<file path="src/rtl/ast_video_source_arbiter_if.sv">
// Avalon-ST video link: data plus valid/ready handshake with packet framing.
// Latency: none, this is a wire bundle.
// Backpressure: the sink drives ready (readyLatency 0); a beat moves when valid & ready.
//
// Signals:
//   data           DATA_WIDTH  symbol
//   valid          1           beat present
//   startofpacket  1           first beat of a packet (data[3:0] carries the packet type)
//   endofpacket    1           last beat of a packet
//   ready          1           sink can take the beat this cycle
interface ast_video_source_arbiter_if #(
    parameter int DATA_WIDTH = 8
);
    logic [DATA_WIDTH-1:0] data;
    logic                  valid;
    logic                  startofpacket;
    logic                  endofpacket;
    logic                  ready;

    modport master (
        output data, valid, startofpacket, endofpacket,
        input  ready
    );

    modport slave (
        input  data, valid, startofpacket, endofpacket,
        output ready
    );
endinterface

</file>
<file path="src/rtl/ast_video_source_arbiter.sv">
// Frame-granular arbiter: shares one Avalon-ST video sink between two converter outputs.
// Latency: 1 cycle from accepted input beat to dout (single output register).
// Backpressure: granted input sees dout_ready | ~dout_valid; others drained (or stalled when DROP_UNSELECTED=0).
//
// Ports:
//   clock, reset                 single clock, asynchronous active-high reset
//   mode[1:0]                    00/11 fixed ch0, 01 fixed ch1, 10 round-robin per frame
//   din0, din1 (slave)           per-camera Avalon-ST inputs
//   dout (master)                shared Avalon-ST output, registered
//   dout_channel                 channel id of the beat currently on dout
//   drop_count0/1                saturating count of discarded frames (control-packet SOPs)
module ast_video_source_arbiter #(
    parameter int DATA_WIDTH      = 8,
    parameter int DROP_UNSELECTED = 1,
    parameter int CNT_WIDTH       = 16
) (
    input  logic                       clock,
    input  logic                       reset,
    input  logic [1:0]                 mode,
    ast_video_source_arbiter_if.slave  din0,
    ast_video_source_arbiter_if.slave  din1,
    ast_video_source_arbiter_if.master dout,
    output logic                       dout_channel,
    output logic [CNT_WIDTH-1:0]       drop_count0,
    output logic [CNT_WIDTH-1:0]       drop_count1
);

    typedef enum logic [2:0] {
        S_IDLE,      // waiting for a control packet from the candidate channel
        S_CTRL,      // forwarding the control packet
        S_WAIT_VID,  // between control packet and video packet
        S_PASS,      // forwarding a non-video, non-control packet
        S_VIDEO      // forwarding the video packet
    } state_t;

    localparam logic DROP_RDY = (DROP_UNSELECTED != 0);

    state_t                state, state_nxt;
    logic                  grant, grant_nxt;
    logic                  rr_last, rr_last_nxt;

    logic [1:0]            in_vld;
    logic [1:0]            ctrl_sop;
    logic [1:0]            in_rdy;
    logic [1:0]            in_acc;
    logic [1:0]            own;
    logic [1:0]            drop_inc;
    logic                  out_free;
    logic                  pref;
    logic                  cand;
    logic                  win_vld;
    logic                  sel;
    logic                  sel_on;
    logic                  sel_acc;
    logic [DATA_WIDTH-1:0] sel_dat;
    logic                  sel_sop;
    logic                  sel_eop;

    assign in_vld      = {din1.valid, din0.valid};
    assign ctrl_sop[0] = din0.valid & din0.startofpacket & (din0.data[3:0] == 4'hF);
    assign ctrl_sop[1] = din1.valid & din1.startofpacket & (din1.data[3:0] == 4'hF);

    // Output register can take a beat when it is empty or being emptied this cycle.
    assign out_free = dout.ready | ~dout.valid;

    // Candidate for the next grant. In round-robin the channel not served last is
    // preferred, but the other one may take the slot if only it has a frame ready.
    always_comb begin
        pref    = ~rr_last;
        cand    = 1'b0;
        case (mode)
            2'b01:   cand = 1'b1;
            2'b10:   cand = (ctrl_sop[pref] | ~ctrl_sop[~pref]) ? pref : ~pref;
            default: cand = 1'b0;
        endcase
        win_vld = ctrl_sop[cand];
    end

    // In IDLE the selected channel only owns the output once it shows a control SOP;
    // until then it is treated like any other non-granted channel and drained.
    assign sel    = (state == S_IDLE) ? cand : grant;
    assign sel_on = (state != S_IDLE) | win_vld;
    assign own    = {sel_on & sel, sel_on & ~sel};

    // Readies are forced low during reset so nothing is accepted or counted.
    assign in_rdy[0] = ~reset & (own[0] ? out_free : DROP_RDY);
    assign in_rdy[1] = ~reset & (own[1] ? out_free : DROP_RDY);
    assign din0.ready = in_rdy[0];
    assign din1.ready = in_rdy[1];

    assign in_acc   = in_vld & in_rdy;
    assign sel_acc  = |(in_acc & own);
    assign drop_inc = in_acc & ctrl_sop & ~own;

    assign sel_dat = sel ? din1.data          : din0.data;
    assign sel_sop = sel ? din1.startofpacket : din0.startofpacket;
    assign sel_eop = sel ? din1.endofpacket   : din0.endofpacket;

    always_ff @(posedge clock or posedge reset) begin
        if (reset) begin
            state   <= S_IDLE;
            grant   <= 1'b0;
            rr_last <= 1'b1;
        end else begin
            state   <= state_nxt;
            grant   <= grant_nxt;
            rr_last <= rr_last_nxt;
        end
    end

    always_comb begin
        state_nxt   = state;
        grant_nxt   = grant;
        rr_last_nxt = rr_last;
        case (state)
            S_IDLE: begin
                if (sel_acc) begin
                    grant_nxt = cand;
                    state_nxt = sel_eop ? S_WAIT_VID : S_CTRL;
                end
            end
            S_CTRL: begin
                if (sel_acc && sel_eop) begin
                    state_nxt = S_WAIT_VID;
                end
            end
            S_WAIT_VID: begin
                if (sel_acc && sel_sop) begin
                    case (sel_dat[3:0])
                        4'h0: begin
                            if (sel_eop) begin
                                state_nxt   = S_IDLE;
                                rr_last_nxt = grant;
                            end else begin
                                state_nxt = S_VIDEO;
                            end
                        end
                        // A repeated control packet replaces the earlier one downstream.
                        4'hF:    state_nxt = sel_eop ? S_WAIT_VID : S_CTRL;
                        default: state_nxt = sel_eop ? S_WAIT_VID : S_PASS;
                    endcase
                end
            end
            S_PASS: begin
                if (sel_acc && sel_eop) begin
                    state_nxt = S_WAIT_VID;
                end
            end
            S_VIDEO: begin
                if (sel_acc && sel_eop) begin
                    state_nxt   = S_IDLE;
                    rr_last_nxt = grant;
                end
            end
            default: state_nxt = S_IDLE;
        endcase
    end

    // Output register: loads only when free, so contents hold while stalled.
    always_ff @(posedge clock or posedge reset) begin
        if (reset) begin
            dout.data          <= '0;
            dout.valid         <= 1'b0;
            dout.startofpacket <= 1'b0;
            dout.endofpacket   <= 1'b0;
            dout_channel       <= 1'b0;
        end else if (sel_acc) begin
            dout.data          <= sel_dat;
            dout.valid         <= 1'b1;
            dout.startofpacket <= sel_sop;
            dout.endofpacket   <= sel_eop;
            dout_channel       <= sel;
        end else if (dout.ready) begin
            dout.valid         <= 1'b0;
        end
    end

    always_ff @(posedge clock or posedge reset) begin
        if (reset) begin
            drop_count0 <= '0;
            drop_count1 <= '0;
        end else begin
            if (drop_inc[0] && (drop_count0 != '1)) begin
                drop_count0 <= drop_count0 + CNT_WIDTH'(1);
            end
            if (drop_inc[1] && (drop_count1 != '1)) begin
                drop_count1 <= drop_count1 + CNT_WIDTH'(1);
            end
        end
    end

endmodule

</file>
<file path="src/flat_wrapper.sv">
// flat-port wrapper written by rule: the top's interface ports become plain ports
module ast_video_source_arbiter_flat 
#(
    parameter int DATA_WIDTH      = 8,
    parameter int DROP_UNSELECTED = 1,
    parameter int CNT_WIDTH       = 16
)
  (clock, reset, mode, dout_channel, drop_count0, drop_count1, din0_data, din0_valid, din0_startofpacket, din0_endofpacket, din0_ready, din1_data, din1_valid, din1_startofpacket, din1_endofpacket, din1_ready, dout_data, dout_valid, dout_startofpacket, dout_endofpacket, dout_ready);
  ast_video_source_arbiter_if #(.DATA_WIDTH(DATA_WIDTH)) din0_i ();
  ast_video_source_arbiter_if #(.DATA_WIDTH(DATA_WIDTH)) din1_i ();
  ast_video_source_arbiter_if #(.DATA_WIDTH(DATA_WIDTH)) dout_i ();
  input  logic clock;
  input  logic reset;
  input  logic [1:0] mode;
  output logic dout_channel;
  output logic [CNT_WIDTH-1:0] drop_count0;
  output logic [CNT_WIDTH-1:0] drop_count1;
  input wire logic [$bits(din0_i.data)-1:0] din0_data;
  input wire logic [$bits(din0_i.valid)-1:0] din0_valid;
  input wire logic [$bits(din0_i.startofpacket)-1:0] din0_startofpacket;
  input wire logic [$bits(din0_i.endofpacket)-1:0] din0_endofpacket;
  output wire logic [$bits(din0_i.ready)-1:0] din0_ready;
  input wire logic [$bits(din1_i.data)-1:0] din1_data;
  input wire logic [$bits(din1_i.valid)-1:0] din1_valid;
  input wire logic [$bits(din1_i.startofpacket)-1:0] din1_startofpacket;
  input wire logic [$bits(din1_i.endofpacket)-1:0] din1_endofpacket;
  output wire logic [$bits(din1_i.ready)-1:0] din1_ready;
  output wire logic [$bits(dout_i.data)-1:0] dout_data;
  output wire logic [$bits(dout_i.valid)-1:0] dout_valid;
  output wire logic [$bits(dout_i.startofpacket)-1:0] dout_startofpacket;
  output wire logic [$bits(dout_i.endofpacket)-1:0] dout_endofpacket;
  input wire logic [$bits(dout_i.ready)-1:0] dout_ready;
  assign din0_i.data = din0_data;
  assign din0_i.valid = din0_valid;
  assign din0_i.startofpacket = din0_startofpacket;
  assign din0_i.endofpacket = din0_endofpacket;
  assign din0_ready = din0_i.ready;
  assign din1_i.data = din1_data;
  assign din1_i.valid = din1_valid;
  assign din1_i.startofpacket = din1_startofpacket;
  assign din1_i.endofpacket = din1_endofpacket;
  assign din1_ready = din1_i.ready;
  assign dout_data = dout_i.data;
  assign dout_valid = dout_i.valid;
  assign dout_startofpacket = dout_i.startofpacket;
  assign dout_endofpacket = dout_i.endofpacket;
  assign dout_i.ready = dout_ready;
  ast_video_source_arbiter #(.DATA_WIDTH(DATA_WIDTH), .DROP_UNSELECTED(DROP_UNSELECTED), .CNT_WIDTH(CNT_WIDTH)) u_core (.clock(clock), .reset(reset), .mode(mode), .din0(din0_i), .din1(din1_i), .dout(dout_i), .dout_channel(dout_channel), .drop_count0(drop_count0), .drop_count1(drop_count1));
endmodule
</file>
<file path="config.mk">
export PLATFORM = asap7
export DESIGN_NAME = ast_video_source_arbiter_flat
export DESIGN_NICKNAME = d
export VERILOG_FILES = /design/src/rtl/ast_video_source_arbiter_if.sv /design/src/rtl/ast_video_source_arbiter.sv /design/src/flat_wrapper.sv
export SDC_FILE = /design/constraint.sdc
export NUM_CORES = 1
export LEC_CHECK = 0
export BUFFER_PORTS_ARGS = -buffer_cell BUFx2_ASAP7_75t_R
export CAP_MARGIN = 10
export CORE_MARGIN = 1.5
export CORE_UTILIZATION = 60
export CORNER = TC
export DETAILED_ROUTE_END_ITERATION = 8
export GPL_ROUTABILITY_DRIVEN = 0
export PLACE_DENSITY = 0.95
export SYNTH_ARGS = -nofsm -noshare
export SYNTH_HDL_FRONTEND = slang
export SYNTH_SLANG_ARGS = --single-unit
</file>
<file path="constraint.sdc">
# times in ps, capacitances in fF
create_clock -name clock -period 735 [get_ports clock]
set_input_delay 110.25 -clock clock [delete_from_list [all_inputs] [get_ports clock]]
set_output_delay 110.25 -clock clock [all_outputs]
set_load 2 [all_outputs]
</file>
# Yosys cells after proc, flatten, opt, wreduce, memory -nomap -nowiden
# Index checks and enable logic that the tools add are counted.
# totals
register_bits,49
inputBits,27
wordCells,97
# op_classes
n_addsub,2
magnitude_cmp,3
n_eq_ne,17
muxes,30
bitwise_logic,21
reduce_logical,14
# op_table
op,n
16-bit by 1-bit adder with 16-bit output (second input constant),2
16-bit inequality test (second input constant),2
1-bit two-way mux,19
3-bit two-way mux,5
4-bit equality test (second input constant),3
2-bit by 1-bit inequality test with 1-bit output (second input constant),6
3-bit case mux with 4 select lines,1
1-bit bitwise AND,8
2-bit bitwise AND,4
8-bit two-way mux,1
3-bit by 2-bit equality test with 1-bit output (second input constant),2
1-bit by 2-bit less-than comparator with 1-bit output (second input constant),3
3-bit case mux with 2 select lines,1
1-bit inverter,5
5-bit AND reduction,1
1-bit logical AND,4
4-bit logical NOT,1
1-bit case mux with 2 select lines,2
4-bit AND reduction,1
2-bit nonzero test,2
2-bit OR reduction,2
3-bit by 1-bit equality test with 1-bit output (second input constant),1
3-bit equality test (second input constant),1
3-bit logical NOT,1
other kinds (7),9

# Depth between registers and ports, before layout
# Gate-level depths: netlist of the first run.
# logic_depth
ltp_word,20
mapped_depth,9

# Least setup slack after synthesis of the first run
# Ideal clock, no wire load.
# synth_path
path_type,input to register
from,input reset
to,register u_core.drop_count1[14]
setup_ps,18.9
t_arrival_ps,513.0
slack_ps,203.2
path_stages,8
cell_sequence,INVx1 > AND2x2 > OA211x2 > NAND2x1 > OR3x1 > OR3x1 > OR3x1 > XNOR2x2
# synth_via
elab_chain_len,6
# synth_lines
element,line,rtl
from (decl),flat_wrapper.sv:13,input logic reset;
1-bit inverter,ast_video_source_arbiter.sv:87,assign in_rdy[1] = ~reset & (own[1] ? out_free : DROP_RDY);
1-bit bitwise AND,ast_video_source_arbiter.sv:87,
2-bit bitwise AND,ast_video_source_arbiter.sv:91,assign in_acc = in_vld & in_rdy;
2-bit bitwise AND (2 in a row),ast_video_source_arbiter.sv:93,assign drop_inc = in_acc & ctrl_sop & ~own;
1-bit logical AND,ast_video_source_arbiter.sv:186,if (drop_inc[1] && (drop_count1 != '1)) begin
to (signal assigned),ast_video_source_arbiter.sv:187,drop_count1 <= drop_count1 + CNT_WIDTH'(1);
to (decl),ast_video_source_arbiter.sv:25,output logic [CNT_WIDTH-1:0] drop_count1
# No other way between the ends.
# A chain may end at the register's enable or synchronous reset.

# Worst setup path after layout of the first run
# layout_path
from,register u_core.state[2]
to,register u_core.state[1]
# layout_via
elab_chain_len,12
word_cells_on_any_way,36
cone_classes,9 x eq/ne; 11 x mux; 8 x bitwise; 8 x reduce/logical
# layout_lines
element,line,rtl
from (decl),ast_video_source_arbiter.sv:38,"state_t state, state_nxt;"
from (signal assigned),ast_video_source_arbiter.sv:105,state <= state_nxt;
3-bit logical NOT,"ast_video_source_arbiter.sv:81, ast_video_source_arbiter.sv:115",
1-bit two-way mux,ast_video_source_arbiter.sv:81,assign sel = (state == S_IDLE) ? cand : grant;
1-bit inverter,ast_video_source_arbiter.sv:83,"assign own = {sel_on & sel, sel_on & ~sel};"
1-bit bitwise AND,ast_video_source_arbiter.sv:83,
1-bit two-way mux,ast_video_source_arbiter.sv:86,assign in_rdy[0] = ~reset & (own[0] ? out_free : DROP_RDY);
1-bit bitwise AND,ast_video_source_arbiter.sv:86,
2-bit bitwise AND,ast_video_source_arbiter.sv:91,
2-bit bitwise AND,ast_video_source_arbiter.sv:92,assign sel_acc = |(in_acc & own);
2-bit OR reduction,ast_video_source_arbiter.sv:92,
1-bit logical AND (on tied branches),-,
2-bit by 1-bit inequality test with 1-bit output (no line),-,
4-bit AND reduction (no line),-,
# Several ways; a longest one is shown, not always the timed one. The select of a mux whose other input is x is not followed.

==> results of run 1 <==
layout make-up:
cell class,count,area share (%)
Clock buffer,6,1.04
Clock inverter,1,0.169
Multi-Input combinational cell,188,40.3
Sequential cell,49,35.8
Tap cell,60,3.37
Timing Repair Buffer,73,10.3
Tie cell,49,4.13
Inverter,58,4.92
power by group through the flow:
stage	Combinational, uW	Sequential (uW)	Clock (uW)
floorplan	21.4	66.1	0
global placement	30.2	66.4	0
detailed placement	30.5	66.4	0
CTS	30.6	64.3	36.7
global route	32.2	64.5	38.8
finish	30.6	64.3	36.4
cell usage after synthesis, drive strengths merged:
master     count  area share, %
AND5           1           0.69
OR2            4           0.82
OR5            6            1.6
XOR2           1           0.38
NOR2           5            1.0
AND4           4            1.0
INV           58            6.0
AND3          10            2.1
AO32           1           0.27
AO221          1           0.34
AO21          16            3.3
AOI21          7            1.9
NOR3           1           0.38
AO31           1           0.55
DFFASRHQN     49             44
OR3           15            3.1
TIEHI          1           0.10
AND2          24            4.9
OR4            9            2.2
NAND2         16            3.3
OAI21         12            3.3
OA211          8            2.2
OA21          14            3.4
NAND3          2           0.76
BUF            5           0.89
XNOR2         25            9.5
OA31           3            1.5
AO22           2           0.62
logic make-up after synthesis:
family / synth area share, %
simple gates: 22.0
flops: 43.7
other cells: 0.103
buf+inv: 6.87
compound gates: 17.4
xor+xnor: 9.89
through the flow:
step	cell area [sq um]	total power (uW)	setup WS, ps	instances
2_1_floorplan	44.6	87.4	203	349
3_3_place_gp	51.3	96.6	281	477
3_5_place_dp	51.3	97.0	275	477
4_1_cts	51.9	132	317	484
5_1_grt	51.9	136	304	484
6_report	51.9	131	315	484
flip-flops by register name, summed over array words and instances (netlist names):
signal and cells:
u_core.drop_count0 16, u_core.drop_count1 16, u_core.dout_channel 1, u_core.state 3, u_core.dout.startofpacket 1, u_core.dout.valid 1, u_core.grant 1, u_core.dout.endofpacket 1
u_core.dout.data 8, u_core.rr_last 1
per-layer routing:
layer	global-route usage (%)	wire (um)	vias to the layer above	share of wire, %
M2	17.5	295	1664	35
M5	2.56	39	0	4.6
M7	0	0	-	0
M3	15.9	422	225	50
M4	2.69	88	45	10
M1	-	-	1189	-
M6	0	0	0	0
worst paths after layout:
path	to	slack (ps)	depth (start not counted)	start
setup / recovery	u_core.state[1]	315	8	u_core.state[2]
hold / removal	u_core.dout.valid	58	2	dout_ready
setup reg to reg	u_core.state[1]	315	8	u_core.state[2]
hold reg to reg	u_core.drop_count1[15]	60	1	u_core.drop_count1[15]
max in group asynchronous	u_core.rr_last	565	3	reset
min in group asynchronous	u_core.drop_count1[1]	99	3	reset
==> impl_metrics.json, run 1 <==
{
  "fin_hold_ws_ps": 58.3,
  "remaining_drc_errors": 0,
  "max_slew.worst_pin.slew_ps": 162,
  "cp.arrival_ps": 460,
  "drt_iter0_drc": 129,
  "postCtsResizedCells": 0,
  "leakage_uw": 0.0416,
  "drive_gt1_share_pct": 38.7,
  "cts_buffer_depth": 2,
  "seq_area_frac_synth_pct": 43.7,
  "crit_chain": "NAND3x1 -> OR3x1 -> OA211x2 -> OAI21x1 -> AOI21x1 -> AO22x1 -> OA31x2 -> AO31x2",
  "required_ps": 775,
  "core_area_sq_um": 67.8,
  "clkSlewWorstSetupHoldPaths_ps": 43,
  "ios": 73,
  "rsz0062_at_grt": "false",
  "initial_core_util_pct": 62.6,
  "post-route-util_pct": 76.6,
  "clock-sinks": 49,
  "p_per_area_nw_per_um2": 2530,
  "setup_viol": 0,
  "relSlewSlack_pct": 49.4,
  "finalSetupTns_ps": 0,
  "numPortBuffers": 72,
  "cp_slowest_stage_delay_ps": 87,
  "cts_setup_buffers": 0,
  "antennaDiodeCount": 0,
  "yosys_warnings": 1,
  "htreeDepth": 2,
  "die_h_um": 11.4,
  "cts_hold_buf": 0,
  "drv_slew": 0,
  "avgRoutedWirePerCell_um": 1.75,
  "multi_input_area_sq_um": 20.9,
  "avgSynthCellArea_sq_um": 0.141,
  "clk_latency_ps": 56,
  "rows": 30,
  "syn_to_final_growth_pct": 22.3,
  "final_common_cell": "BUFx2",
  "seqPwrFrac_pct": 49.0,
  "fmax_ghz": 2.38,
  "vias_per_cell": 6.45,
  "wirelength_um": 846,
  "peakVddDrop_mv": 1.02,
  "grt_max_degree": 51,
  "hold_violations": 0,
  "nFillCells": 344,
  "start_kind": "register",
  "cpMaxStageDelayCell": "DFFASRHQNx1",
  "syn_area_sq_um": 42.5,
  "gr-total-overflow": 0,
  "grt_use_total_pct": 7.92,
  "worstSetupPathType": "reg2reg",
  "synth.distinct_cells": 33,
  "crit_fanout": 16,
  "p_int_uw": 87.8,
  "drtPass1Iterations": 3,
  "run_status": "complete, no violations",
  "crit_buf_inv": 0,
  "worst_hold_path_type": "in2reg",
  "hpwl_um": 687,
  "endpoint_kind": "register",
  "ys_ff_latch": 49,
  "nNetsFinal": 451,
  "cap_viol_max_count": 0,
  "synthCells": 301,
  "vias": 3123,
  "mostFrequentLayoutCells": "77 x BUFx2, 57 x INVx1, 49 x DFFASRHQNx1, 49 x TIEHIx1, 24 x AND2x2",
  "final_antenna_net_count": 0,
  "power.share.clock_pct": 27.7,
  "die_w_um": 11.4,
  "finalCritPeriodShare_pct": 57.1,
  "fin_worst_skew_ps": 5.60,
  "numCtsBuffers": 5,
  "regArea_sq_um": 18.6,
  "path_delay_family": "compound AO/OA/AOI/OAI gates",
  "swShare_pct": 33.1,
  "grt_pass1_vias": 2945,
  "grt_pass1_wl_mm": 1.41,
  "cts_tree": "done",
  "clockRootBuffer": "BUFx2",
  "die_area_sq_um": 130,
  "min_period_ps": 420,
  "p_sw_uw": 43.5,
  "p_comb_share_pct": 23.3
}
Power figures use the tool's default switching activity.
==> inputs of run 2 (changes only) <==
CORE_UTILIZATION = 55   (was 60)
PLACE_DENSITY = 0.89   (was 0.95)
clock period = 420 ps   (was 735 ps; I/O delays follow)
==> impl_metrics.json, run 2 (same netlist as run 1, synthesis figures left out) <==
{
  "final_antenna_net_count": 0,
  "dpl_cell_area_sq_um": 52.1,
  "mostFrequentLayoutCells": "78 x BUFx2, 57 x INVx1, 49 x DFFASRHQNx1, 49 x TIEHIx1, 24 x AND2x2",
  "start_kind": "register",
  "path_depth": 8,
  "worst_hold_path_type": "in2reg",
  "fin_worst_skew_ps": 7.38,
  "finalSetupTns_ps": 0,
  "max_slew.worst_pin.slew_ps": 148,
  "p_per_area_nw_per_um2": 4510,
  "wirelength_um": 837,
  "cts_setup_buffers": 0,
  "r2r_cells": 8,
  "nFillCells": 412,
  "cpMaxStageDelayCell": "DFFASRHQNx1",
  "relSlewSlack_pct": 53.6,
  "cts_hold_buf": 0,
  "cts_tree": "done",
  "clockRootBuffer": "BUFx2",
  "syn_to_final_growth_pct": 24.5,
  "gr-total-overflow": 0,
  "endpoint_kind": "register",
  "finalCritPeriodShare_pct": 91.5,
  "fin_hold_ws_ps": 8.04,
  "die_w_um": 11.8,
  "run_status": "complete, no violations",
  "r2r_slack_ps": 36,
  "crit_fanout": 7,
  "grt_use_total_pct": 7.55,
  "hpwl_um": 676,
  "cp_slowest_stage_delay_ps": 75,
  "startpoint": "u_core.state[1]",
  "ios": 73,
  "die_area_sq_um": 139,
  "regArea_sq_um": 18.6,
  "htreeDepth": 2,
  "nNetsFinal": 459,
  "crit_end": "u_core.drop_count0[9]",
  "grt_pass1_wl_mm": 1.39,
  "core_area_sq_um": 75.6,
  "rsz0062_at_grt": "false",
  "worstSetupPathType": "reg2reg",
  "cts_buffer_depth": 2,
  "fin_area_sq_um": 52.9,
  "hold_violations": 0,
  "rows": 32,
  "grt_max_degree": 50,
  "antennaDiodeCount": 0,
  "required_ps": 461,
  "path_delay_family": "simple AND/OR/NAND/NOR gates",
  "r2r-end": "u_core.drop_count0[9]",
  "total_power_uw": 238,
  "cp.arrival_ps": 425,
  "initial_core_util_pct": 56.2,
  "r2r_start": "u_core.state[1]",
  "setup_viol": 0,
  "remaining_drc_errors": 0,
  "die_h_um": 11.8,
  "clock-sinks": 49,
  "vias": 3136,
  "leakage_uw": 0.0433,
  "drv_slew": 0,
  "multi_input_area_sq_um": 20.9,
  "grt_pass1_vias": 2966,
  "clkSlewWorstSetupHoldPaths_ps": 48,
  "vias_per_cell": 6.31,
  "peakVddDrop_mv": 1.68,
  "min_period_ps": 384,
  "final_common_cell": "BUFx2",
  "cap_viol_max_count": 0,
  "crit_chain": "NAND3x1 -> AO21x1 -> OA31x2 -> AND5x2 -> OAI21x1 -> OR3x2 -> OR5x1 -> XNOR2x1",
  "crit_buf_inv": 0,
  "numCtsBuffers": 5,
  "whs_path_depth": 2,
  "reg_top3": "u_core.drop_count0 (16), u_core.drop_count1 (16), u_core.dout.data (8)",
  "drive_gt1_share_pct": 40.0,
  "avgRoutedWirePerCell_um": 1.68,
  "fmax_ghz": 2.60,
  "clk_latency_ps": 58,
  "drtPass1Iterations": 3,
  "drt_iter0_drc": 108,
  "numPortBuffers": 72,
  "postCtsResizedCells": 0
}
## run 2: how the worst min path moves through the flow
stage,startpoint,end,slack [ps]
final,dout_ready,u_core.dout.valid,8
after global routing,dout_ready,u_core.dout.valid,5
after CTS,dout_ready,u_core.dout.valid,7
after detailed placement,u_core.drop_count1[15],u_core.drop_count1[15],60
after global placement,u_core.drop_count1[15],u_core.drop_count1[15],59
after floorplan,u_core.drop_count1[15],u_core.drop_count1[15],56
## run 2: final cells by class
type / count / area share, %
Timing Repair Buffer: 81 / 11.4
Clock inverter: 1 / 0.221
Sequential cell: 49 / 35.1
Multi-Input combinational cell: 188 / 39.6
Tie cell: 49 / 4.06
Clock buffer: 7 / 1.21
Inverter: 58 / 4.83
Tap cell: 64 / 3.53
## run 2: worst reg2reg max path: stages (launching register included)
cell         delay [ps]
DFFASRHQNx1          75
NAND3x1              46
AO21x1               31
OA31x2               31
AND5x2               45
OAI21x1              22
OR3x2                49
OR5x1                56
XNOR2x1              15
## run 2: stage by stage
stage / instances / setup WS, ps / util (%)
final: 497 / 35.7 / 69.9
after CTS: 497 / 35.9 / 69.9
after detailed placement: 489 / 19.5 / 68.9
after floorplan: 349 / 22.4 / -
after global placement: 489 / 21.9 / 68.9
after global routing: 497 / 22.5 / 69.9
## run 2: layer usage
metal	up-vias	global-route usage (%)	wire length, um
M2	1674	17.2	290
M4	48	2.86	106
M6	0	0	0
M1	1205	-	-
M5	0	2.12	39
M3	209	14.9	401
M7	-	0	0
## run 2: power breakdown
part / switching [uW] / leakage, uW / internal [uW]
clock: 45.6 / 0.000870 / 26.3
combinational: 28.3 / 0.0341 / 25.7
sequential: 5.65 / 0.00836 / 107
